This design was run with a modified .lib file in place of the original IHP SG13G2 PDK's. Gate delays, capacitances and power were changed (see the excerpt below), so these are not the results of the original IHP SG13G2. The PDK's .lef, .gds and wire RC files are unchanged.

<file path="src/rtl/uart_defs_pkg.sv">
// UART shared definitions: state encoding, frame width
// and the clocks-per-bit helper used by tx and rx sides.
package uart_defs;

  typedef enum logic [1:0] {
    IDLE  = 2'd0,
    START = 2'd1,
    DATA  = 2'd2,
    STOP  = 2'd3
  } uartState_t;

  localparam int DATA_BITS = 8;

  function automatic int clksPerBit(
    input int clockRate,
    input int baudRate
  );
    return clockRate / baudRate;
  endfunction

endpackage

</file>
<file path="src/rtl/baud_tick_gen.sv">
// Bit-period counter: one-cycle tick every CLKS_PER_BIT
// cycles, restartable so the bit phase aligns to accept.
module baud_tick_gen #(
  parameter int CLKS_PER_BIT = 1250
) (
  input  logic clk,
  input  logic rstn,
  input  logic clear,
  output logic tick
);

  localparam int CW =
    (CLKS_PER_BIT > 1) ? $clog2(CLKS_PER_BIT) : 1;
  localparam logic [CW-1:0] LAST =
    CW'(CLKS_PER_BIT - 1);

  logic [CW-1:0] cnt;

  // count 0..CLKS_PER_BIT-1, wrap, restart on clear
  always_ff @(posedge clk) begin
    if (!rstn || clear) begin
      cnt <= '0;
    end else if (cnt == LAST) begin
      cnt <= '0;
    end else begin
      cnt <= cnt + CW'(1);
    end
  end

  assign tick = (cnt == LAST);

endmodule

</file>
<file path="src/rtl/uart8_tx.sv">
// 8N1 UART transmitter: start bit, 8 data bits LSB first,
// one stop bit; all outputs registered.
module uart8_tx
  import uart_defs::*;
#(
  parameter int CLOCK_RATE = 12000000,
  parameter int BAUD_RATE  = 9600
) (
  input  logic       clk,
  input  logic       rstn,
  input  logic       txEn,
  input  logic       txStart,
  input  logic [7:0] in,
  output logic       tx,
  output logic       txBusy,
  output logic       txDone
);

  localparam int CLKS_PER_BIT =
    clksPerBit(CLOCK_RATE, BAUD_RATE);
  localparam logic [2:0] LAST_BIT =
    3'(DATA_BITS - 1);

  if (CLKS_PER_BIT < 2) begin : gBadRate
    $error("uart8_tx: CLKS_PER_BIT must be >= 2");
  end

  uartState_t state;
  uartState_t nextState;
  logic [7:0] shreg;
  logic [7:0] shregNext;
  logic [2:0] bitIdx;
  logic [2:0] bitIdxNext;
  logic       accept;
  logic       tick;
  logic       txNext;
  logic       busyNext;
  logic       doneNext;

  assign accept = (state == IDLE) && txEn && txStart;

  baud_tick_gen #(
    .CLKS_PER_BIT(CLKS_PER_BIT)
  ) uTick (
    .clk  (clk),
    .rstn (rstn),
    .clear(accept),
    .tick (tick)
  );

  // state register
  always_ff @(posedge clk) begin
    if (!rstn) begin
      state <= IDLE;
    end else begin
      state <= nextState;
    end
  end

  // next-state: each non-idle state lasts whole bit periods
  always_comb begin
    nextState = state;
    unique case (state)
      IDLE:  if (accept) nextState = START;
      START: if (tick) nextState = DATA;
      DATA:
        if (tick && bitIdx == LAST_BIT)
          nextState = STOP;
      STOP:  if (tick) nextState = IDLE;
      default: nextState = IDLE;
    endcase
  end

  // shifter: load on accept, shift between data bits
  always_comb begin
    shregNext  = shreg;
    bitIdxNext = bitIdx;
    if (accept) begin
      shregNext  = in;
      bitIdxNext = '0;
    end else if (state == DATA && tick &&
                 bitIdx != LAST_BIT) begin
      shregNext  = {1'b0, shreg[7:1]};
      bitIdxNext = bitIdx + 3'd1;
    end
  end

  // shift register and bit index
  always_ff @(posedge clk) begin
    if (!rstn) begin
      shreg  <= '0;
      bitIdx <= '0;
    end else begin
      shreg  <= shregNext;
      bitIdx <= bitIdxNext;
    end
  end

  // output decode from the state being entered
  always_comb begin
    txNext   = 1'b1;
    busyNext = (nextState != IDLE);
    doneNext = (state == STOP) && tick;
    unique case (nextState)
      START:   txNext = 1'b0;
      DATA:    txNext = shregNext[0];
      default: txNext = 1'b1;
    endcase
  end

  // registered outputs
  always_ff @(posedge clk) begin
    if (!rstn) begin
      tx     <= 1'b1;
      txBusy <= 1'b0;
      txDone <= 1'b0;
    end else begin
      tx     <= txNext;
      txBusy <= busyNext;
      txDone <= doneNext;
    end
  end

endmodule
</file>
<file path="config.mk">
export PLATFORM = ihp-sg13g2
export DESIGN_NAME = uart8_tx
export DESIGN_NICKNAME = d
export VERILOG_FILES = /design/src/rtl/uart_defs_pkg.sv /design/src/rtl/baud_tick_gen.sv /design/src/rtl/uart8_tx.sv
export SDC_FILE = /design/constraint.sdc
export NUM_CORES = 1
export LEC_CHECK = 0
export ABC_CLOCK_PERIOD_IN_PS = 4300
export BUFFER_PORTS_ARGS = -buffer_cell sg13g2_buf_2
export CORE_ASPECT_RATIO = 1.2
export CORE_MARGIN = 35
export CORE_UTILIZATION = 28
export CTS_CLUSTER_DIAMETER = 200
export DETAILED_ROUTE_END_ITERATION = 10
export LIB_FILES = /design/modified/sg13g2_stdcell_typ_1p20V_25C.lib
export PLACE_DENSITY = 0.49
export SLEW_MARGIN = 40
export SYNTH_ARGS = -nofsm -noshare
export SYNTH_HDL_FRONTEND = slang
export SYNTH_SLANG_ARGS = --single-unit
</file>
<file path="constraint.sdc">
create_clock -name clk -period 4.3 [get_ports clk]
set_input_delay 0.215 -clock clk [delete_from_list [all_inputs] [get_ports clk]]
set_output_delay 0.215 -clock clk [all_outputs]
set_load 0.03 [all_outputs]
</file>
<file path="ihp-sg13g2_excerpts/config.mk">
# Some lines of ihp-sg13g2/config.mk
# The design's config.mk overrides what is set with ?=.
export DONT_USE_CELLS += \
sg13g2_lgcp_1 \
sg13g2_sighold \
sg13g2_slgcp_1 \
sg13g2_dfrbp_2
export IO_PLACER_V ?= Metal2
export IO_PLACER_H ?= Metal3
export CORE_MARGIN ?= 17.5
export PLACE_DENSITY ?= 0.65
export MIN_ROUTING_LAYER    ?= Metal2
export MAX_ROUTING_LAYER    ?= Metal5
</file>
<file path="ihp-sg13g2_excerpts/tech.lef">
# Some lines of ihp-sg13g2/lef/sg13g2_tech.lef
LAYER Metal1
  TYPE ROUTING ;
  DIRECTION HORIZONTAL ;
  PITCH 0.42 ;
  WIDTH 0.16 ;
END Metal1
LAYER Metal2
  TYPE ROUTING ;
  DIRECTION VERTICAL ;
  PITCH 0.48 ;
  WIDTH 0.20 ;
END Metal2
LAYER Metal3
  TYPE ROUTING ;
  DIRECTION HORIZONTAL ;
  PITCH 0.42 ;
  WIDTH 0.20 ;
END Metal3
LAYER Metal4
  TYPE ROUTING ;
  DIRECTION VERTICAL ;
  PITCH 0.48 ;
  WIDTH 0.20 ;
END Metal4
LAYER Metal5
  TYPE ROUTING ;
  DIRECTION HORIZONTAL ;
  PITCH 0.42 ;
  WIDTH 0.20 ;
END Metal5
# Some lines of ihp-sg13g2/lef/sg13g2_stdcell.lef
SITE CoreSite
  CLASS CORE ;
  SIZE 0.48 BY 3.78 ;
END CoreSite
</file>
<file path="ihp-sg13g2_excerpts/setRC.tcl">
# Some lines of ihp-sg13g2/setRC.tcl
# Resistance in kohm and capacitance in pF, per um of wire. Final timing uses extracted values instead.
set_layer_rc -layer Metal2 -resistance 2.53519E-03 -capacitance 1.69121E-04
set_layer_rc -layer Metal3 -resistance 1.54329E-03 -capacitance 1.82832E-04
set_layer_rc -layer Metal4 -resistance 6.31424E-04 -capacitance 1.66454E-04
set_layer_rc -layer Metal5 -resistance 6.84051E-04 -capacitance 8.57431E-05
set_wire_rc -signal -resistance 2.07259E-03 -capacitance 1.73072E-04
set_wire_rc -clock -resistance 2.48603E-03 -capacitance 1.44812E-04
</file>
<file path="ihp-sg13g2_excerpts/modified/cells.lib">
/* Modified .lib (not the original IHP SG13G2 values) */
/* An excerpt, not the whole library; the values are the modified ones that the flow read. It holds,
   for a selection of cell families, the type with the most total area after synthesis of run 1. It
   also covers part of the worst setup path after layout of run 1. Some of that path's arcs have
   their delay table, with only the index points near the path's slews and loads. The other tables
   are samples, cut to their first index points. Other cells, attributes and tables are omitted. */
/* /design/modified/sg13g2_stdcell_typ_1p20V_25C.lib (modified) */
library (sg13g2_stdcell_typ_1p20V_25C) {
  delay_model : table_lookup;
  capacitive_load_unit (1,pf);
  leakage_power_unit : "1pW";
  time_unit : "1ns";
  voltage_unit : "1V";
  nom_voltage : 1.2;
  power_lut_template (POWER_7x7ds1) {
    variable_1 : input_transition_time;
    variable_2 : total_output_net_capacitance;
  }
  lu_table_template (TIMING_DELAY_7x7ds1) {
    variable_1 : input_net_transition;
    variable_2 : total_output_net_capacitance;
  }
  power_lut_template (passive_POWER_7x1ds1) {
    variable_1 : input_transition_time;
  }
  cell (sg13g2_a21oi_1) {
    area : 9.072;
    cell_leakage_power : 52.6594;
    pin (Y) {
      direction : "output";
      function : "!((A1*A2)+B1)";
      max_capacitance : 0.3;
      timing () {
        related_pin : "A2";
        timing_sense : negative_unate;
        timing_type : combinational;
        cell_rise (TIMING_DELAY_7x7ds1) {
          index_1 ("0.0186, 0.0966");
          index_2 ("0.001, 0.0234, 0.039");
          values ( \
            "0.0670335, 0.22747, 0.337694", \
            "0.101412, 0.267957, 0.378352" \
          );
        }
      }
    }
    pin (A1) {
      direction : "input";
      capacitance : 0.00373726;
      rise_capacitance : 0.00370254;
      fall_capacitance : 0.00377198;
    }
    pin (A2) {
      direction : "input";
      capacitance : 0.00378137;
      rise_capacitance : 0.00383882;
      fall_capacitance : 0.00372392;
    }
    pin (B1) {
      direction : "input";
      capacitance : 0.00356908;
      rise_capacitance : 0.00365651;
      fall_capacitance : 0.00348166;
    }
  }
  cell (sg13g2_and3_1) {
    area : 12.7008;
    cell_leakage_power : 68.9311;
    pin (X) {
      direction : "output";
      function : "(A*B*C)";
      max_capacitance : 0.3;
      timing () {
        related_pin : "A";
        timing_sense : positive_unate;
        timing_type : combinational;
        cell_rise (TIMING_DELAY_7x7ds1) {
          index_1 ("0.0186, 0.0966, 0.174");
          index_2 ("0.001, 0.0234, 0.039");
          values ( \
            "0.137548, 0.253227, 0.320491", \
            "0.186201, 0.302662, 0.370366", \
            "0.221619, 0.340428, 0.408166" \
          );
        }
      }
    }
    pin (A) {
      direction : "input";
      capacitance : 0.00268786;
      rise_capacitance : 0.00268032;
      fall_capacitance : 0.0026954;
    }
    pin (B) {
      direction : "input";
      capacitance : 0.00266527;
      rise_capacitance : 0.00270992;
      fall_capacitance : 0.00262063;
    }
    pin (C) {
      direction : "input";
      capacitance : 0.00267383;
      rise_capacitance : 0.00273121;
      fall_capacitance : 0.00261645;
    }
  }
  cell (sg13g2_buf_1) {
    area : 7.2576;
    cell_leakage_power : 65.087;
    pin (X) {
      direction : "output";
      function : "A";
      max_capacitance : 0.3;
      timing () {
        related_pin : "A";
        timing_sense : positive_unate;
        timing_type : combinational;
        cell_rise (TIMING_DELAY_7x7ds1) {
          index_1 ("0.0186, 0.0966");
          index_2 ("0.001, 0.0234");
          values ( \
            "0.0864796, 0.200648", \
            "0.144375, 0.259657" \
          );
        }
      }
    }
    pin (A) {
      direction : "input";
      capacitance : 0.0026708;
      rise_capacitance : 0.00270542;
      fall_capacitance : 0.00263618;
    }
  }
  cell (sg13g2_dfrbpq_1) {
    area : 48.9888;
    cell_leakage_power : 393.097;
    pin (Q) {
      direction : "output";
      function : "IQ";
      max_capacitance : 0.3;
      timing () {
        related_pin : "CLK";
        timing_sense : non_unate;
        timing_type : rising_edge;
        cell_rise (TIMING_DELAY_7x7ds1) {
          index_1 ("0.0186, 0.0966");
          index_2 ("0.0234, 0.039");
          values ( \
            "0.312394, 0.37347", \
            "0.36618, 0.427419" \
          );
        }
      }
    }
    pin (CLK) {
      direction : "input";
      capacitance : 0.00335131;
      rise_capacitance : 0.00359291;
      fall_capacitance : 0.00306944;
      internal_power () {
        rise_power (passive_POWER_7x1ds1) {
          index_1 ("0.0186, 0.0966");
          values ( \
            "0.0106049, 0.0102341" \
          );
        }
      }
    }
    pin (D) {
      direction : "input";
      capacitance : 0.00171774;
      rise_capacitance : 0.00170553;
      fall_capacitance : 0.00172996;
    }
    pin (RESET_B) {
      direction : "input";
      capacitance : 0.00615486;
      rise_capacitance : 0.00616687;
      fall_capacitance : 0.00614484;
    }
    ff (IQ,IQN) {
      clear : "RESET_B'";
      clocked_on : "CLK";
      next_state : "D";
    }
  }
  cell (sg13g2_inv_1) {
    area : 5.4432;
    cell_leakage_power : 35.9118;
    pin (Y) {
      direction : "output";
      function : "!(A)";
      max_capacitance : 0.3;
      timing () {
        related_pin : "A";
        timing_sense : negative_unate;
        timing_type : combinational;
        cell_rise (TIMING_DELAY_7x7ds1) {
          index_1 ("0.0186, 0.0966");
          index_2 ("0.001, 0.0234");
          values ( \
            "0.0427746, 0.176586", \
            "0.0828535, 0.264948" \
          );
        }
      }
    }
    pin (A) {
      direction : "input";
      capacitance : 0.00298215;
      rise_capacitance : 0.00303597;
      fall_capacitance : 0.00292834;
    }
  }
  cell (sg13g2_mux2_2) {
    area : 19.9584;
    cell_leakage_power : 114.438;
    pin (X) {
      direction : "output";
      function : "(!S*A0)+(S*A1)";
      max_capacitance : 0.6;
      timing () {
        related_pin : "S";
        timing_sense : non_unate;
        timing_type : combinational;
        cell_fall (TIMING_DELAY_7x7ds1) {
          index_1 ("0.6408, 1.263");
          index_2 ("0.001, 0.0468, 0.078");
          values ( \
            "0.484039, 0.638285, 0.706657", \
            "0.618841, 0.794253, 0.866397" \
          );
        }
      }
    }
    pin (A0) {
      direction : "input";
      capacitance : 0.00357598;
      rise_capacitance : 0.0036269;
      fall_capacitance : 0.00352505;
    }
    pin (A1) {
      direction : "input";
      capacitance : 0.0037091;
      rise_capacitance : 0.0037602;
      fall_capacitance : 0.003658;
    }
    pin (S) {
      direction : "input";
      capacitance : 0.00650441;
      rise_capacitance : 0.00656429;
      fall_capacitance : 0.00644452;
    }
  }
  cell (sg13g2_nand3_1) {
    area : 9.072;
    cell_leakage_power : 51.439;
    pin (Y) {
      direction : "output";
      function : "!(A*B*C)";
      max_capacitance : 0.3;
      timing () {
        related_pin : "B";
        timing_sense : negative_unate;
        timing_type : combinational;
        cell_fall (TIMING_DELAY_7x7ds1) {
          index_1 ("0.0186, 0.0966, 0.174");
          index_2 ("0.001, 0.0234, 0.039");
          values ( \
            "0.0975661, 0.345217, 0.515409", \
            "0.145121, 0.408209, 0.579259", \
            "0.17648, 0.465938, 0.639975" \
          );
        }
      }
      internal_power () {
        related_pin : "C";
        rise_power (POWER_7x7ds1) {
          index_1 ("0.0186, 0.0966, 0.174");
          index_2 ("0.001, 0.0234, 0.039");
          values ( \
            "0.00263106, 0.00264439, 0.00260007", \
            "0.00239354, 0.00252503, 0.00251854", \
            "0.00246054, 0.00246193, 0.00249749" \
          );
        }
      }
    }
    pin (A) {
      direction : "input";
      capacitance : 0.00342693;
      rise_capacitance : 0.00346973;
      fall_capacitance : 0.00338412;
    }
    pin (B) {
      direction : "input";
      capacitance : 0.00358129;
      rise_capacitance : 0.00370674;
      fall_capacitance : 0.00345584;
    }
    pin (C) {
      direction : "input";
      capacitance : 0.00354521;
      rise_capacitance : 0.0036893;
      fall_capacitance : 0.00340113;
    }
  }
  cell (sg13g2_nor2_1) {
    area : 7.2576;
    cell_leakage_power : 38.1448;
    pin (Y) {
      direction : "output";
      function : "!(A+B)";
      max_capacitance : 0.3;
      internal_power () {
        related_pin : "B";
        rise_power (POWER_7x7ds1) {
          index_1 ("0.0186, 0.0966");
          index_2 ("0.001, 0.0234");
          values ( \
            "0.00218997, 0.00259958", \
            "0.00210819, 0.00235125" \
          );
        }
      }
    }
    pin (A) {
      direction : "input";
      capacitance : 0.00285824;
      rise_capacitance : 0.00283145;
      fall_capacitance : 0.00288503;
    }
    pin (B) {
      direction : "input";
      capacitance : 0.00274392;
      rise_capacitance : 0.0028132;
      fall_capacitance : 0.00267462;
    }
  }
  cell (sg13g2_nor2b_2) {
    area : 12.7008;
    pin (Y) {
      direction : "output";
      function : "!(A+!B_N)";
      max_capacitance : 0.6;
      timing () {
        related_pin : "B_N";
        timing_sense : positive_unate;
        timing_type : combinational;
        cell_rise (TIMING_DELAY_7x7ds1) {
          index_1 ("0.174, 0.3294");
          index_2 ("0.001, 0.0468");
          values ( \
            "0.268059, 0.525734", \
            "0.338113, 0.598811" \
          );
        }
      }
    }
    pin (A) {
      direction : "input";
      capacitance : 0.00533135;
      rise_capacitance : 0.0054783;
      fall_capacitance : 0.00518441;
    }
    pin (B_N) {
      direction : "input";
      capacitance : 0.00251964;
      rise_capacitance : 0.00256152;
      fall_capacitance : 0.00247776;
    }
  }
  cell (sg13g2_nor4_2) {
    area : 21.7728;
    pin (Y) {
      direction : "output";
      function : "!(A+B+C+D)";
      max_capacitance : 0.6;
      timing () {
        related_pin : "B";
        timing_sense : negative_unate;
        timing_type : combinational;
        cell_rise (TIMING_DELAY_7x7ds1) {
          index_1 ("0.174, 0.3294");
          index_2 ("0.0468, 0.078");
          values ( \
            "0.811078, 1.16125", \
            "0.887179, 1.23923" \
          );
        }
      }
    }
    pin (A) {
      direction : "input";
      capacitance : 0.00541335;
      rise_capacitance : 0.00535081;
      fall_capacitance : 0.00547588;
    }
    pin (B) {
      direction : "input";
      capacitance : 0.00537413;
      rise_capacitance : 0.00535782;
      fall_capacitance : 0.00539043;
    }
    pin (C) {
      direction : "input";
      capacitance : 0.00533174;
      rise_capacitance : 0.00535814;
      fall_capacitance : 0.00530533;
    }
    pin (D) {
      direction : "input";
      capacitance : 0.00520193;
      rise_capacitance : 0.00537556;
      fall_capacitance : 0.0050283;
    }
  }
  cell (sg13g2_o21ai_1) {
    area : 9.072;
    cell_leakage_power : 82.316;
    pin (Y) {
      direction : "output";
      function : "!((A1+A2)*B1)";
      max_capacitance : 0.3;
      timing () {
        related_pin : "A1";
        timing_sense : negative_unate;
        timing_type : combinational;
        cell_rise (TIMING_DELAY_7x7ds1) {
          index_1 ("0.0186, 0.0966, 0.174");
          index_2 ("0.001, 0.0234, 0.039");
          values ( \
            "0.0922413, 0.308605, 0.456758", \
            "0.131581, 0.353324, 0.501867", \
            "0.15716, 0.391596, 0.540683" \
          );
        }
      }
    }
    pin (A1) {
      direction : "input";
      capacitance : 0.00458531;
      rise_capacitance : 0.00471128;
      fall_capacitance : 0.00445933;
    }
    pin (A2) {
      direction : "input";
      capacitance : 0.00454322;
      rise_capacitance : 0.00479745;
      fall_capacitance : 0.00428898;
    }
    pin (B1) {
      direction : "input";
      capacitance : 0.0043651;
      rise_capacitance : 0.00448748;
      fall_capacitance : 0.00424271;
    }
  }
  cell (sg13g2_or2_1) {
    area : 9.072;
    cell_leakage_power : 55.1496;
    pin (X) {
      direction : "output";
      function : "(A+B)";
      max_capacitance : 0.3;
      timing () {
        related_pin : "A";
        timing_sense : positive_unate;
        timing_type : combinational;
        cell_rise (TIMING_DELAY_7x7ds1) {
          index_1 ("0.0186, 0.0966");
          index_2 ("0.001, 0.0234, 0.039");
          values ( \
            "0.0862411, 0.187182, 0.253634", \
            "0.143102, 0.244843, 0.311376" \
          );
        }
      }
    }
    pin (A) {
      direction : "input";
      capacitance : 0.00357969;
      rise_capacitance : 0.00356599;
      fall_capacitance : 0.00359338;
    }
    pin (B) {
      direction : "input";
      capacitance : 0.00333082;
      rise_capacitance : 0.00340599;
      fall_capacitance : 0.00325564;
    }
  }
  cell (sg13g2_tiehi) {
    area : 7.2576;
    cell_leakage_power : 30.775;
    pin (L_HI) {
      direction : "output";
      function : "1";
    }
  }
  cell (sg13g2_xor2_1) {
    area : 14.5152;
    cell_leakage_power : 99.8012;
    pin (X) {
      direction : "output";
      function : "(A^B)";
      max_capacitance : 0.3;
      timing () {
        related_pin : "A";
        timing_sense : non_unate;
        timing_type : combinational;
        cell_rise (TIMING_DELAY_7x7ds1) {
          index_1 ("0.0186, 0.0966, 0.174");
          index_2 ("0.001, 0.0234");
          values ( \
            "0.120389, 0.390867", \
            "0.179046, 0.458722", \
            "0.214942, 0.515841" \
          );
        }
      }
    }
    pin (A) {
      direction : "input";
      capacitance : 0.00563036;
      rise_capacitance : 0.00569738;
      fall_capacitance : 0.00556334;
    }
    pin (B) {
      direction : "input";
      capacitance : 0.0050329;
      rise_capacitance : 0.00511243;
      fall_capacitance : 0.00495336;
    }
  }
}
</file>
(results with the modified .lib)
Word level (Yosys, flattened, before mapping)
Index checks and enable logic that the tools add are counted.
Widths: inputs -> output; s select.
{"block": "classes", "n_addsub": 2, "n_eq_ne": 8, "muxes": 8, "bitwise": 1, "reduce_logical": 13}
{"cell": "$mux 8", "count": 2}
{"cell": "$add 11x1->11 const B", "count": 1}
{"cell": "$eq 11x11->1 const B", "count": 1}
{"cell": "$mux 2", "count": 4}
{"cell": "$pmux 2 s4", "count": 1}
{"cell": "$eq 2x2->1 const B", "count": 3}
{"cell": "$logic_and 1x1->1", "count": 6}
{"cell": "$eq 2x1->1 const B", "count": 2}
{"cell": "$reduce_bool 2->1", "count": 2}
{"cell": "$reduce_or 2->1", "count": 2}
{"cell": "$add 3x1->3 const B", "count": 1}
{"cell": "$eq 3x3->1 const B", "count": 1}
{"cell": "$ne 3x3->1 const B", "count": 1}
{"cell": "$logic_not 2->1", "count": 1}
{"cell": "$pmux 1 s2", "count": 1}
{"cell": "$logic_not 1->1", "count": 1}
{"cell": "$logic_or 1x1->1", "count": 1}
{"cell": "$not 1->1", "count": 1}
{"block": "word_totals", "regBits": 27, "in_bits": 12, "out_inout_bits": 3}

Depth between registers and ports, before layout
Gate-level depths: netlist of run 1.
{"block": "depth", "word_depth": 7, "ltp_mapped": 6}

Modules after synthesis
Synthesis of run 1 repeated with hierarchy kept, for this count alone.
{"block": "hier_totals", "hier_cells": 139, "hier_area_um2": 2451.0}
{"mod": "uart8_tx", "instances": 1, "cells_per_inst": 87, "area_each_um2": 1438.6, "seq_area_each_um2": 783.8}
{"mod": "baud_tick_gen", "instances": 1, "cells_per_inst": 52, "area_each_um2": 1012.4, "seq_area_each_um2": 538.9}

Worst setup path after synthesis of run 1
No wires, ideal clock.
{"block": "synth_path", "path_kind": "register to register", "start": "register uTick.cnt[0]", "end": "register shreg[0]", "arrival_time_ns": 2.094, "required_time_ns": 4.115, "path_slack_ns": 2.021, "path_stages_with_launch": 6, "period_less_slack_ns": 2.279, "path_cell_list": "dfrbpq_1 -> nor2b_2 -> nand3_1 -> nor4_2 -> mux2_2 -> a21oi_1"}
{"block": "synth_between", "elab_chain_len": 5}
{"item": "from (decl)", "line_no": "baud_tick_gen.sv:17", "source": "logic [CW-1:0] cnt;"}
{"item": "from (signal assigned)", "line_no": "baud_tick_gen.sv:26", "source": "cnt <= cnt + CW'(1);"}
{"item": "$eq 11x11->1", "line_no": "baud_tick_gen.sv:30", "source": "assign tick = (cnt == LAST);"}
{"item": "$logic_and 1x1->1 (2 in series)", "line_no": "uart8_tx.sv:81", "source": "end else if (state == DATA && tick &&"}
{"item": "$mux 8", "line_no": "uart8_tx.sv:81"}
{"item": "$mux 8", "line_no": "uart8_tx.sv:78", "source": "if (accept) begin"}
{"item": "to (signal assigned)", "line_no": "uart8_tx.sv:94", "source": "shreg <= shregNext;"}
{"item": "to (decl)", "line_no": "uart8_tx.sv:30", "source": "logic [7:0] shreg;"}
Every way passes these cells. The select of a mux whose other input is x is not followed.
A chain may end at the register's enable or synchronous reset.

Worst setup path after layout of run 1
Same ends and word-level chain as after synthesis.

The excerpt's cells in the synthesized netlist of run 1
{"cell": "dfrbpq_1", "count": 27, "total_area_um2": 1322.7}
{"cell": "nand3_1", "count": 17, "total_area_um2": 154.2}
{"cell": "nor2_1", "count": 19, "total_area_um2": 137.9}
{"cell": "a21oi_1", "count": 13, "total_area_um2": 117.9}
{"cell": "xor2_1", "count": 7, "total_area_um2": 101.6}
{"cell": "and3_1", "count": 6, "total_area_um2": 76.2}
{"cell": "buf_1", "count": 5, "total_area_um2": 36.3}
{"cell": "inv_1", "count": 5, "total_area_um2": 27.2}
{"cell": "nor4_2", "count": 1, "total_area_um2": 21.8}
{"cell": "mux2_2", "count": 1, "total_area_um2": 20.0}
{"cell": "nor2b_2", "count": 1, "total_area_um2": 12.7}
{"cell": "o21ai_1", "count": 1, "total_area_um2": 9.1}
{"cell": "or2_1", "count": 1, "total_area_um2": 9.1}
{"cell": "tiehi", "count": 1, "total_area_um2": 7.3}
{"cell": "types not in the excerpt (12)", "count": 34, "total_area_um2": 359.0}
{"cell": "all cells", "count": 139, "total_area_um2": 2412.9}

Worst setup path after layout of run 1, arc by arc
Extracted parasitics: loads include the wires, and delays are computed at the effective capacitance, not at the whole load.
{"block": "layout_launch", "path_kind": "register to register", "launch_clk_at_ns": 0.3738}
{"cell": "dfrbpq_1", "arc": "CLK -> Q", "edge_in_out": "rise -> rise", "input_wire_delay_ns": 0.0000, "in_slew_ns": 0.0902, "load_pF": 0.0314, "cell_delay_ns": 0.3930, "t_out_ns": 0.7668}
{"cell": "nor2b_2", "arc": "B_N -> Y", "edge_in_out": "rise -> rise", "input_wire_delay_ns": 0.0005, "in_slew_ns": 0.1873, "load_pF": 0.0081, "cell_delay_ns": 0.3139, "t_out_ns": 1.0812}
{"cell": "nand3_1", "arc": "B -> Y", "edge_in_out": "rise -> fall", "input_wire_delay_ns": 0.0001, "in_slew_ns": 0.1206, "load_pF": 0.0101, "cell_delay_ns": 0.2651, "t_out_ns": 1.3463}
{"cell": "nor4_2", "arc": "B -> Y", "edge_in_out": "fall -> rise", "input_wire_delay_ns": 0.0001, "in_slew_ns": 0.2042, "load_pF": 0.0537, "cell_delay_ns": 0.9030, "t_out_ns": 2.2495}
{"cell": "mux2_2", "arc": "S -> X", "edge_in_out": "rise -> fall", "input_wire_delay_ns": 0.0009, "in_slew_ns": 0.9295, "load_pF": 0.0057, "cell_delay_ns": 0.5633, "t_out_ns": 2.8136}
{"cell": "a21oi_1", "arc": "A2 -> Y", "edge_in_out": "fall -> rise", "input_wire_delay_ns": 0.0000, "in_slew_ns": 0.0961, "load_pF": 0.0021, "cell_delay_ns": 0.1095, "t_out_ns": 2.9232}
{"block": "layout_capture", "arrival_time_ns": 2.9232, "required_time_ns": 4.5024, "path_slack_ns": 1.5792}

(results with the modified .lib)
==> results of run 1 <==
-- state kept, by name (all words and copies together), names as in the netlist --
name	cells
state	2
txDone	1
uTick.cnt	11
shreg	8
bitIdx	3
tx	1
txBusy	1
-- layer usage --
| layer | global-route usage, % | up-vias | wire length [µm] |
|---|---|---|---|
| Metal1 | - | 568 | - |
| Metal2 | 5.57 | 424 | 2280 |
| Metal3 | 3.33 | 8 | 1620 |
| Metal4 | 0 | 0 | 47 |
| Metal5 | 0 | - | 0 |
-- cells in the mapped netlist, types with 4 or more instances --
master / n
nand3_1: 17
nor3_1: 4
inv_1: 5
xor2_1: 7
a21oi_1: 13
nand2_1: 7
nor2_1: 19
and3_1: 6
dfrbpq_1: 27
a22oi_1: 6
buf_1: 5
xnor2_1: 5
-- layout make-up --
class	instances	area [µm²]	area share, %
clock buffers	6	81.6	2.91
inverters	5	27.2	0.971
tie cells	27	196	6.99
multi-input cells	101	1020	36.4
flip-flops and latches	27	1320	47.2
repair buffers	18	156	5.57
-- logic make-up after synthesis --
logic type / share of synthesized area, %
flops: 54.8
simple gates: 24.5
mux: 0.827
xor+xnor: 7.22
compound gates: 9.69
other cells: 0.301
buf+inv: 2.63
-- power groups by stage --
stage          Combinational, mW  Clock (mW)  Sequential (mW)
6_report                  0.0281       0.106            0.333
3_5_place_dp              0.0282           0            0.342
2_1_floorplan             0.0169           0            0.343
5_1_grt                   0.0315       0.120            0.333
3_3_place_gp              0.0274           0            0.342
4_1_cts                   0.0282       0.112            0.333
-- through the flow --
| step | area, µm² | std cells | power [mW] | util [%] |
|---|---|---|---|---|
| floorplan | 2600 | 165 | 0.360 | - |
| global placement | 2720 | 178 | 0.369 | 32.8 |
| detailed placement | 2720 | 178 | 0.370 | 32.8 |
| CTS | 2800 | 184 | 0.473 | 33.8 |
| global route | 2800 | 184 | 0.485 | 33.8 |
| finish | 2800 | 184 | 0.468 | 33.8 |
-- worst max-delay path: stages, from the launching register on --
cell and delay, ns:
dfrbpq_1 0.39, nor2b_2 0.31, nand3_1 0.27, nor4_2 0.90, mux2_2 0.56, a21oi_1 0.11
-- worst paths after layout --
check,endpoint
hold reg to reg,txDone$_SDFF_PN0_
setup / recovery,shreg[0]$_SDFF_PN0_
hold / removal,shreg[0]$_SDFF_PN0_
setup reg to reg,shreg[0]$_SDFF_PN0_
==> out/summary.txt, run 1 <==
status -> complete, no violations
Gate power share -> 6.0%
post-place setup slack -> 1.63 ns
register area share after synthesis -> 54.8%
Cell Int Power -> 0.391 mW
Setup crit start -> uTick.cnt[0]$_SDFF_PP0_
Hold Crit Class -> in2reg
Final GP Congestion -> 0.476
period utilisation layout -> 63.3%
Clock Tree Root -> buf_4
Area Overhead vs Synth -> 16.2%
Final Hold Fails -> 0
Worst setup SP type -> flip-flop
Max-slew headroom -> 62.9%
RSZ-0062 raised after global routing -> false
Gate Count Post-Synth -> 139
DR vias -> 1000
Die H -> 172 µm
first-pass GRT wire length -> 6550 µm
# setup viols final -> 0
initial antenna violation count -> 0
FP Rows -> 26
maximum clock path buffer count -> 2
Layout fillers -> 555
worst r2r path cells -> 5
Avg Vias per Cell -> 5.43
Reg power frac -> 71.3%
Starting Density -> 29.1%
critical path peak fanout -> 8
YS warnings -> 1
drt pass-1 iters -> 4
Hold Buf Count CTS -> 0
top cells by area, synth -> dfrbpq_1, nand3_1, nor2_1
DRT antenna net count -> 0
worst hold stages -> 3
library cells used by synthesis -> 26
Tapcell Cnt -> 0
Total Routed Length -> 3940 µm
power share of the clock group -> 22.7%
CP required -> 4.50 ns
pwr dens -> 167 nW/µm²
Syn Area/Cell -> 17.4 µm²
Worst EP arrival -> 2.92 ns
Core Box Area -> 8300 µm²
Yosys top cell area share -> 54.8%
worst skew pair latency -> 0.37 ns
die width -> 155 µm
final net count -> 197
Crit Path Class -> reg2reg
R2R Path Start -> uTick.cnt[0]$_SDFF_PP0_
Pleak -> 189 nW
CTS Buf Count -> 5
DRC viols -> 0
Congestion Overflow GR -> 0
Resized cells post-CTS -> 0
clk_skew -> 0.00323 ns
layout cell share with drive strength beyond 1 -> 13.0%
Clock Sinks -> 27
port bufs -> 14
largest area contributor in the netlist -> dfrbpq_1
number of global-route vias before repair -> 1061
Total GRT Usage -> 2.16%
Synth Register Bits -> 27
largest net degree at the start of global routing -> 9
postcts setup bufs -> 0
Sw Ratio -> 16.3%
most frequent cells in the layout -> dfrbpq_1, tiehi, nor2_1
CTS H-tree depth -> 2
die area -> 26600 µm²
mapped cell area -> 2410 µm²
max cap viols -> 0
Clock transition at path regs -> 0.09 ns
1st-iter DRT viols -> 29
net switching power -> 0.0763 mW
Max Clk Rate -> 0.368 GHz
Slew Viols, Final -> 0
post-DP HPWL -> 3200 µm
Final min period -> 2.72 ns
flop-to-flop setup slack -> 1.58 ns
Max IR drop VDD -> 0.874 mV
min-delay src -> rstn
max-fanout violation count -> 0
CP Capture Type -> flip-flop
PnR worst setup slack -> 1.58 ns
diode count -> 0
Synth Flop Type -> dfrbpq_1
CTS tree -> built
tightest hold margin -> 0.131 ns
IO Pins -> 15
measured slew at the worst slew-check pin -> 0.930 ns
WL/cell -> 21.4 µm
setup TNS -> 0 ns
Power figures use the tool's default switching activity.
==> run 2, diff against run 1 <==
--- a/config.mk
+++ b/config.mk
@@ -5,7 +5,8 @@
 export SDC_FILE = /design/constraint.sdc
 export NUM_CORES = 1
 export LEC_CHECK = 0
-export ABC_CLOCK_PERIOD_IN_PS = 4300
+export ABC_AREA = 1
+export ABC_CLOCK_PERIOD_IN_PS = 2300
 export BUFFER_PORTS_ARGS = -buffer_cell sg13g2_buf_2
 export CORE_ASPECT_RATIO = 1.2
 export CORE_MARGIN = 35
@@ -13,7 +14,7 @@
 export CTS_CLUSTER_DIAMETER = 200
 export DETAILED_ROUTE_END_ITERATION = 10
 export LIB_FILES = /design/modified/sg13g2_stdcell_typ_1p20V_25C.lib
-export PLACE_DENSITY = 0.49
+export PLACE_DENSITY = 0.51
 export SLEW_MARGIN = 40
 export SYNTH_ARGS = -nofsm -noshare
 export SYNTH_HDL_FRONTEND = slang
==> constraint.sdc (replaced) <==
create_clock -name clk -period 2.3 [get_ports clk]
set_input_delay 0.115 -clock clk [delete_from_list [all_inputs] [get_ports clk]]
set_output_delay 0.115 -clock clk [all_outputs]
set_load 0.03 [all_outputs]
(results with the modified .lib)
==> run 2 against run 1 <==
Against the previous run: critical path depth grew 4; via count rose by 4.2%; global-route usage down 0.092 points; worst setup slack lost 1.5 ns; routed wire length grew 1.2%; register-to-register slack got worse by 1.5 ns; largest cell class unchanged; sequential share of layout area down 2.3 points; die area up 0.30%.
==> out/summary.txt, run 2 <==
Final Hold Fails -> 0 (unchanged)
worst r2r path cells -> 9 (+4)
Avg Vias per Cell -> 4.87 (-10%)
Worst EP arrival -> 2.37 ns (-0.55 ns)
register area share after synthesis -> 54.5% (-0.29 points)
critical path's most frequent cell -> nor2_2
die width -> 155 µm (+0.15%)
most common cell after layout, fill and taps aside -> tiehi
die area -> 26600 µm² (+0.30%)
CTS Buf Count -> 5 (unchanged)
most frequent cells in the layout -> tiehi, inv_1, nor2_1, dfrbpq_1, buf_2
mux contribution to synthesized area -> 0% (-0.83 points)
first-pass GRT wire length -> 5980 µm (-8.8%)
Synth Register Bits -> 27 (unchanged)
slowest stage cell, crit path -> nor2_2
top register by number of flip-flops -> uTick.cnt
Gate Count Post-Synth -> 154 (+11%)
Total GRT Usage -> 2.07% (-0.092 points)
post-synthesis compound-gate area fraction -> 10.8% (+1.1 points)
Area Overhead vs Synth -> 23.1%
Pleak -> 181 nW (-3.9%)
CTS H-tree depth -> 2 (unchanged)
Die H -> 172 µm (+0.16%)
maximum clock path buffer count -> 2 (unchanged)
drt pass-1 iters -> 4 (unchanged)
# setup viols final -> 0 (unchanged)
port bufs -> 14 (unchanged)
XOR/XNOR share of the synthesized area -> 0.598% (-6.6 points)
Layout fillers -> 574 (+3.4%)
min-delay src -> rstn
Syn Area/Cell -> 15.8 µm² (-9.3%)
Max-slew headroom -> 85.5% (+23 points)
Hold Buf Count CTS -> 0 (unchanged)
final core occ -> 36.0% (+2.2 points)
Clock Tree Root -> buf_4
CP required -> 2.49 ns (-2.01 ns)
net switching power -> 0.149 mW (+96%)
status -> complete, no violations
Congestion Overflow GR -> 0 (unchanged)
Core Box Area -> 8300 µm² (unchanged)
number of global-route vias before repair -> 1044 (-1.6%)
Reg power frac -> 70.6% (-0.7 points)
largest area contributor in the netlist -> dfrbpq_1
max-fanout violation count -> 0 (unchanged)
DRC viols -> 0 (unchanged)
clk_skew -> 0.0126 ns (+0.00941 ns)
Clock Sinks -> 27 (unchanged)
PnR worst setup slack -> 0.116 ns (-1.46 ns)
Yosys top cell area share -> 54.5% (-0.29 points)
flop-to-flop setup slack -> 0.12 ns (-1.46 ns)
Hold Path End -> shreg[0]$_SDFF_PN0_
Final min period -> 2.18 ns (-0.537 ns)
YS warnings -> 1 (unchanged)
top cells by area, synth -> dfrbpq_1, nand2_1, nor2_1
pwr dens -> 295 nW/µm² (+77%)
DRT antenna net count -> 0 (unchanged)
layout cell share with drive strength beyond 1 -> 31.3% (+18 points)
CP peak stage delay -> 0.33 ns (-0.57 ns)
CP Capture Type -> flip-flop
worst hold stages -> 2 (-1)
Clock transition at path regs -> 0.10 ns (about the same)
Synth Flop Type -> dfrbpq_1
largest net degree at the start of global routing -> 9 (unchanged)
worst skew pair latency -> 0.39 ns (+0.02 ns)
largest family of logic cells by synthesized area -> simple AND/OR/NAND/NOR gates
FP Rows -> 26 (unchanged)
Total Routed Length -> 3990 µm (+1.2%)
Gate power share -> 6.1% (about the same)
diode count -> 0 (unchanged)
Top Registers -> uTick.cnt: 11 flops, shreg: 8 flops, bitIdx: 3 flops
power share of the clock group -> 23.3% (+0.6 points)
simple-gate share of the synthesized area -> 25.4% (+0.92 points)
Starting Density -> 29.2% (+0.15 points)
reg-to-reg endpoint -> shreg[7]$_SDFFE_PN0P_
Hold Crit Class -> in2reg
Max IR drop VDD -> 2.43 mV (+180%)
routed wire length on Metal3 -> 1660 µm (+2.7%)
count leader, synth -> dfrbpq_1
post-DP HPWL -> 3100 µm (-3.1%)
Cell Int Power -> 0.731 mW (+87%)
mapped cell area -> 2430 µm² (+0.53%)
measured slew at the worst slew-check pin -> 0.363 ns (-0.566 ns)
library cells used by synthesis -> 23 (-12%)
top cells by count, synth -> dfrbpq_1, inv_1, nand2_1, nor2_1, a21oi_1
Max Clk Rate -> 0.458 GHz (+25%)
CTS tree -> built
Metal2 WL -> 2280 µm (about the same)
period utilisation layout -> 95.0% (+32 points)
DR vias -> 1042 (+4.2%)
max reg flops -> 11 (unchanged)
1st-iter DRT viols -> 33 (+14%)
Slew Viols, Final -> 0 (unchanged)
R2R Path Start -> uTick.cnt[2]$_SDFF_PP0_
Final GP Congestion -> 0.493 (+3.7%)
critical path peak fanout -> 7 (-1)
CP cell instances -> inv_4 -> nand2_2 -> nor2_2 -> nand3_1 -> buf_8 -> nor3_2 -> nor2_2 -> a22oi_1 -> nor2_1
IO Pins -> 15 (unchanged)
initial antenna violation count -> 0 (unchanged)
post-place setup slack -> 0.0233 ns (-1.61 ns)
RSZ-0062 raised after global routing -> true
Worst setup SP type -> flip-flop
WL/cell -> 18.6 µm (-13%)
Crit Path Class -> reg2reg
Sw Ratio -> 16.9% (+0.63 points)
max cap viols -> 0 (unchanged)
Tapcell Cnt -> 0 (unchanged)
final net count -> 227 (+15%)
Detail Route Metal4 WL -> 49 µm (+4.3%)
-- run 2: changes by cell type in the layout (fill, tap and decap cells not counted), moves of 9 or more --
cell	previous run	this run
inv_1	5	20
nand3_1	17	3
nand2_2	0	13
buf_1	4	15
dfrbpq_1	27	18
dfrbpq_2	0	9
-- run 2: cell families after synthesis --
| kind of cell | Yosys count |
|---|---|
| AOI/OAI and AO/OA | 25 |
| xor gates and xnor gates | 1 |
| buffers and inverters | 29 |
| DFF | 27 |
| other | 1 |
| and+or+nand+nor | 71 |
-- run 2: timing repair --
| action | 4_1_cts | 5_1_grt |
|---|---|---|
| setup endpoints to repair | 1 | 13 |
| gates resized for setup | 1 | 22 |
| setup buffers | 0 | 6 |
| pin swaps | 0 | 9 |
-- run 2: worst max-delay path, delay by kind of cell (launching register included) --
family,cells,cell delay (ns)
compound gates,1,0.16
simple gates,6,1.19
buf+inv,2,0.33
flops,1,0.32
-- run 2: how the worst max path moves through the flow --
stage | from | slack (ns) | to
2_1_floorplan | uTick.cnt[2]$_SDFF_PP0_ | 0.08 | tx$_SDFF_PN1_
3_3_place_gp | uTick.cnt[0]$_SDFF_PP0_ | 0.01 | uTick.cnt[10]$_SDFF_PP0_
3_5_place_dp | uTick.cnt[0]$_SDFF_PP0_ | 0.02 | uTick.cnt[10]$_SDFF_PP0_
4_1_cts | uTick.cnt[5]$_SDFF_PP0_ | 0.006 | shreg[6]$_SDFFE_PN0P_
5_1_grt | uTick.cnt[2]$_SDFF_PP0_ | -0.1 | txBusy$_SDFF_PN0_
6_report | uTick.cnt[2]$_SDFF_PP0_ | 0.12 | shreg[7]$_SDFFE_PN0P_
-- run 2: power groups by stage --
stage                     Combinational (mW)  Sequential, mW  Clock [mW]
after global placement                0.0504           0.636           0
final                                 0.0540           0.621       0.205
after detailed placement              0.0500           0.636           0
after global routing                  0.0605           0.621       0.233
after floorplan                       0.0318           0.637           0
after CTS                             0.0501           0.619       0.219
-- run 2: per-layer routing --
layer	vias to the layer above	share of wire (%)	track usage, %
Metal1	606	-	-
Metal2	422	57	4.88
Metal3	14	42	3.54
Metal4	0	1.2	0
Metal5	-	0	0
-- run 2: area by class of cell --
type	instances	area (µm²)	share of cell area, %
inverters	26	167	5.59
tie cells	27	196	6.56
clock buffers	6	81.6	2.73
repair buffers	31	269	8.99
multi-input cells	97	934	31.3
flip-flops and latches	27	1340	44.8
-- run 2: stage by stage --
| step | cells | TNS [ns] | cell area, µm² | hold WS [ns] | power [mW] |
|---|---|---|---|---|---|
| 2_1_floorplan | 180 | 0 | 2610 | 0.256 | 0.669 |
| 3_3_place_gp | 202 | 0 | 2790 | 0.458 | 0.686 |
| 3_5_place_dp | 202 | 0 | 2790 | 0.464 | 0.686 |
| 4_1_cts | 208 | 0 | 2880 | 0.0274 | 0.887 |
| 5_1_grt | 214 | -0.584 | 2990 | 0.0215 | 0.915 |
| 6_report | 214 | 0 | 2990 | 0.0502 | 0.881 |
==> run 3, diff against run 2 <==
--- a/config.mk
+++ b/config.mk
@@ -6,15 +6,15 @@
 export NUM_CORES = 1
 export LEC_CHECK = 0
 export ABC_AREA = 1
-export ABC_CLOCK_PERIOD_IN_PS = 2300
+export ABC_CLOCK_PERIOD_IN_PS = 1900
 export BUFFER_PORTS_ARGS = -buffer_cell sg13g2_buf_2
 export CORE_ASPECT_RATIO = 1.2
 export CORE_MARGIN = 35
-export CORE_UTILIZATION = 28
+export CORE_UTILIZATION = 52
 export CTS_CLUSTER_DIAMETER = 200
 export DETAILED_ROUTE_END_ITERATION = 10
 export LIB_FILES = /design/modified/sg13g2_stdcell_typ_1p20V_25C.lib
-export PLACE_DENSITY = 0.51
+export PLACE_DENSITY = 0.82
 export SLEW_MARGIN = 40
 export SYNTH_ARGS = -nofsm -noshare
 export SYNTH_HDL_FRONTEND = slang
==> constraint.sdc (replaced) <==
create_clock -name clk -period 1.9 [get_ports clk]
set_input_delay 0.095 -clock clk [delete_from_list [all_inputs] [get_ports clk]]
set_output_delay 0.095 -clock clk [all_outputs]
set_load 0.03 [all_outputs]
(results with the modified .lib)
==> run 3 against run 2 <==
Against the previous run: the flow now finishes with violations (negative setup slack); non-clock buffer count grew 33; final cell count is 16% higher; first-iteration DRC count is 79% higher; register-to-register slack lost 0.53 ns; clock-buffer cell count grew 2; power grew 24%; fmax shrank 5.6%; routed wire length grew 26%; critical path depth unchanged; largest power group unchanged; highest routed layer unchanged.
==> out/summary.txt, run 3 (same netlist as run 2, synthesis figures left out) <==
Clock Sinks -> 27 (unchanged)
CP cell instances -> inv_4 -> nand2_2 -> nor2_2 -> nand3_1 -> buf_2 -> nor3_2 -> nor2_2 -> nand2_1 -> a21oi_1
layout cell share with drive strength beyond 1 -> 39.0% (+7.6 points)
DRC viols -> 0 (unchanged)
most common cell after layout, fill and taps aside -> buf_1
critical path's most frequent cell -> nor2_2
CP delay by family, top -> simple AND/OR/NAND/NOR gates
Hold Crit Class -> in2reg
port bufs -> 14 (unchanged)
CTS Buf Count -> 5 (unchanged)
1st-iter DRT viols -> 59 (+79%)
pwr dens -> 324 nW/µm² (+9.9%)
Max Clk Rate -> 0.432 GHz (-5.6%)
Final Hold Fails -> 0 (unchanged)
FP Rows -> 19 (-27%)
WP buf/inv -> 2 (unchanged)
Slew Viols, Final -> 0 (unchanged)
critical path peak fanout -> 7 (unchanged)
status -> complete, but fails checks
Final min period -> 2.31 ns (+0.131 ns)
first-pass GRT wire length -> 6950 µm (+16%)
final net count -> 260 (+15%)
Worst EP arrival -> 2.53 ns (+0.16 ns)
flop-to-flop setup slack -> -0.41 ns (-0.53 ns)
DRT antenna net count -> 0 (unchanged)
Max IR drop VDD -> 1.82 mV (-25%)
Tapcell Cnt -> 0 (unchanged)
top register by number of flip-flops -> uTick.cnt
slowest stage cell, crit path -> nor2_2
post-DP HPWL -> 3440 µm (+11%)
number of global-route vias before repair -> 1161 (+11%)
Total Routed Length -> 5010 µm (+26%)
Starting Density -> 54.5% (+25 points)
top sig layer -> Metal4
setup TNS -> -6.76 ns (-6.76 ns)
die width -> 132 µm (-15%)
Top Registers -> uTick.cnt: 11 flops, shreg: 8 flops, bitIdx: 3 flops
area of the multi-input gates -> 1030 µm² (+11%)
DP Area -> 2960 µm² (+6.2%)
CP peak stage delay -> 0.35 ns (+0.02 ns)
drt pass-1 iters -> 4 (unchanged)
Avg Vias per Cell -> 5.13 (+5.3%)
WL/cell -> 20.1 µm (+8.1%)
Final GP Congestion -> 0.518 (+5.0%)
CTS H-tree depth -> 2 (unchanged)
# setup viols final -> 27 (+27)
max cap viols -> 0 (unchanged)
routed wire length on Metal3 -> 1790 µm (+8.2%)
CP required -> 2.11 ns (-0.38 ns)
DR vias -> 1277 (+23%)
period utilisation layout -> 122% (+27 points)
Max-slew headroom -> 86.2% (+0.73 points)
max reg flops -> 11 (unchanged)
Core Box Area -> 4450 µm² (-46%)
largest net degree at the start of global routing -> 9 (unchanged)
clk_skew -> 0.00432 ns (-0.00833 ns)
Total GRT Usage -> 3.20% (+1.1 points)
Clock transition at path regs -> 0.10 ns (about the same)
Crit Path Class -> reg2reg
tightest hold margin -> 0.0392 ns (-0.0111 ns)
worst skew pair latency -> 0.39 ns (about the same)
Area Overhead vs Synth -> 39.3%
CTS tree -> built
CP Capture Type -> flip-flop
Clock Tree Root -> buf_4
initial antenna violation count -> 0 (unchanged)
measured slew at the worst slew-check pin -> 0.345 ns (-0.0182 ns)
Pleak -> 49.6 nW (-73%)
violated checks -> negative setup slack
Detail Route Metal4 WL -> 288 µm (+490%)
most frequent cells in the layout -> buf_1, tiehi, buf_2
die area -> 19200 µm² (-28%)
Worst setup SP type -> flip-flop
Congestion Overflow GR -> 0 (unchanged)
register area -> 1340 µm² (-0.27%)
IO Pins -> 15 (unchanged)
RSZ-0062 raised after global routing -> true
diode count -> 0 (unchanged)
Metal2 WL -> 2930 µm (+29%)
design area -> 3380 µm² (+13%)
maximum clock path buffer count -> 2 (unchanged)
Layout fillers -> 190 (-67%)
Die H -> 145 µm (-16%)
PnR worst setup slack -> -0.415 ns (-0.531 ns)
max-fanout violation count -> 0 (unchanged)
run 3: layer usage:
metal	up-vias	track usage, %
Metal1	669	-
Metal2	561	8.59
Metal3	47	4.59
Metal4	0	0
Metal5	-	0
run 3: worst paths after layout:
path | from | endpoint | depth (start not counted)
min reg2reg | shreg[7]$_SDFFE_PN0P_ | shreg[7]$_SDFFE_PN0P_ | 2
min | rstn | shreg[0]$_SDFF_PN0_ | 2
max | uTick.cnt[4]$_SDFF_PP0_ | shreg[6]$_SDFFE_PN0P_ | 9
max reg2reg | uTick.cnt[4]$_SDFF_PP0_ | shreg[6]$_SDFFE_PN0P_ | 9
run 3: report_power, final:
group          internal (mW)  switching (mW)
logic                 0.0339          0.0463
registers              0.744         0.00788
clock network          0.127           0.137
total                  0.905           0.191
run 3: cell type report:
type	instances	area share, %
clock buffer	8	2.84
inverter	26	5.10
multi-input combinational	97	30.6
sequential	27	39.5
tie	27	5.80
timing repair buffer	64	16.2
run 3: repair_timing:
| item | CTS | global route |
|---|---|---|
| setup buffers | 10 | 9 |
| endpoints found under the hold margin | 0 | 1 |
| resized for setup | 7 | 33 |
| setup endpoints to repair | 21 | 27 |
| hold buffers | 0 | 1 |
| pin swaps | 5 | 12 |
run 3: worst reg2reg max path: stages (launching register included):
cell	delay [ns]
dfrbpq_2	0.32
inv_4	0.07
nand2_2	0.10
nor2_2	0.12
nand3_1	0.24
buf_2	0.31
nor3_2	0.34
nor2_2	0.35
nand2_1	0.18
a21oi_1	0.12
run 3: stage by stage:
stage	cells	setup WS (ns)	power [mW]	util, %
finish	249	-0.415	1.10	76.0
global route	249	-0.611	1.13	76.0
CTS	240	-0.313	1.09	70.8
detailed placement	223	-0.302	0.836	66.7
global placement	223	-0.166	0.833	66.7
floorplan	180	-0.299	0.811	-
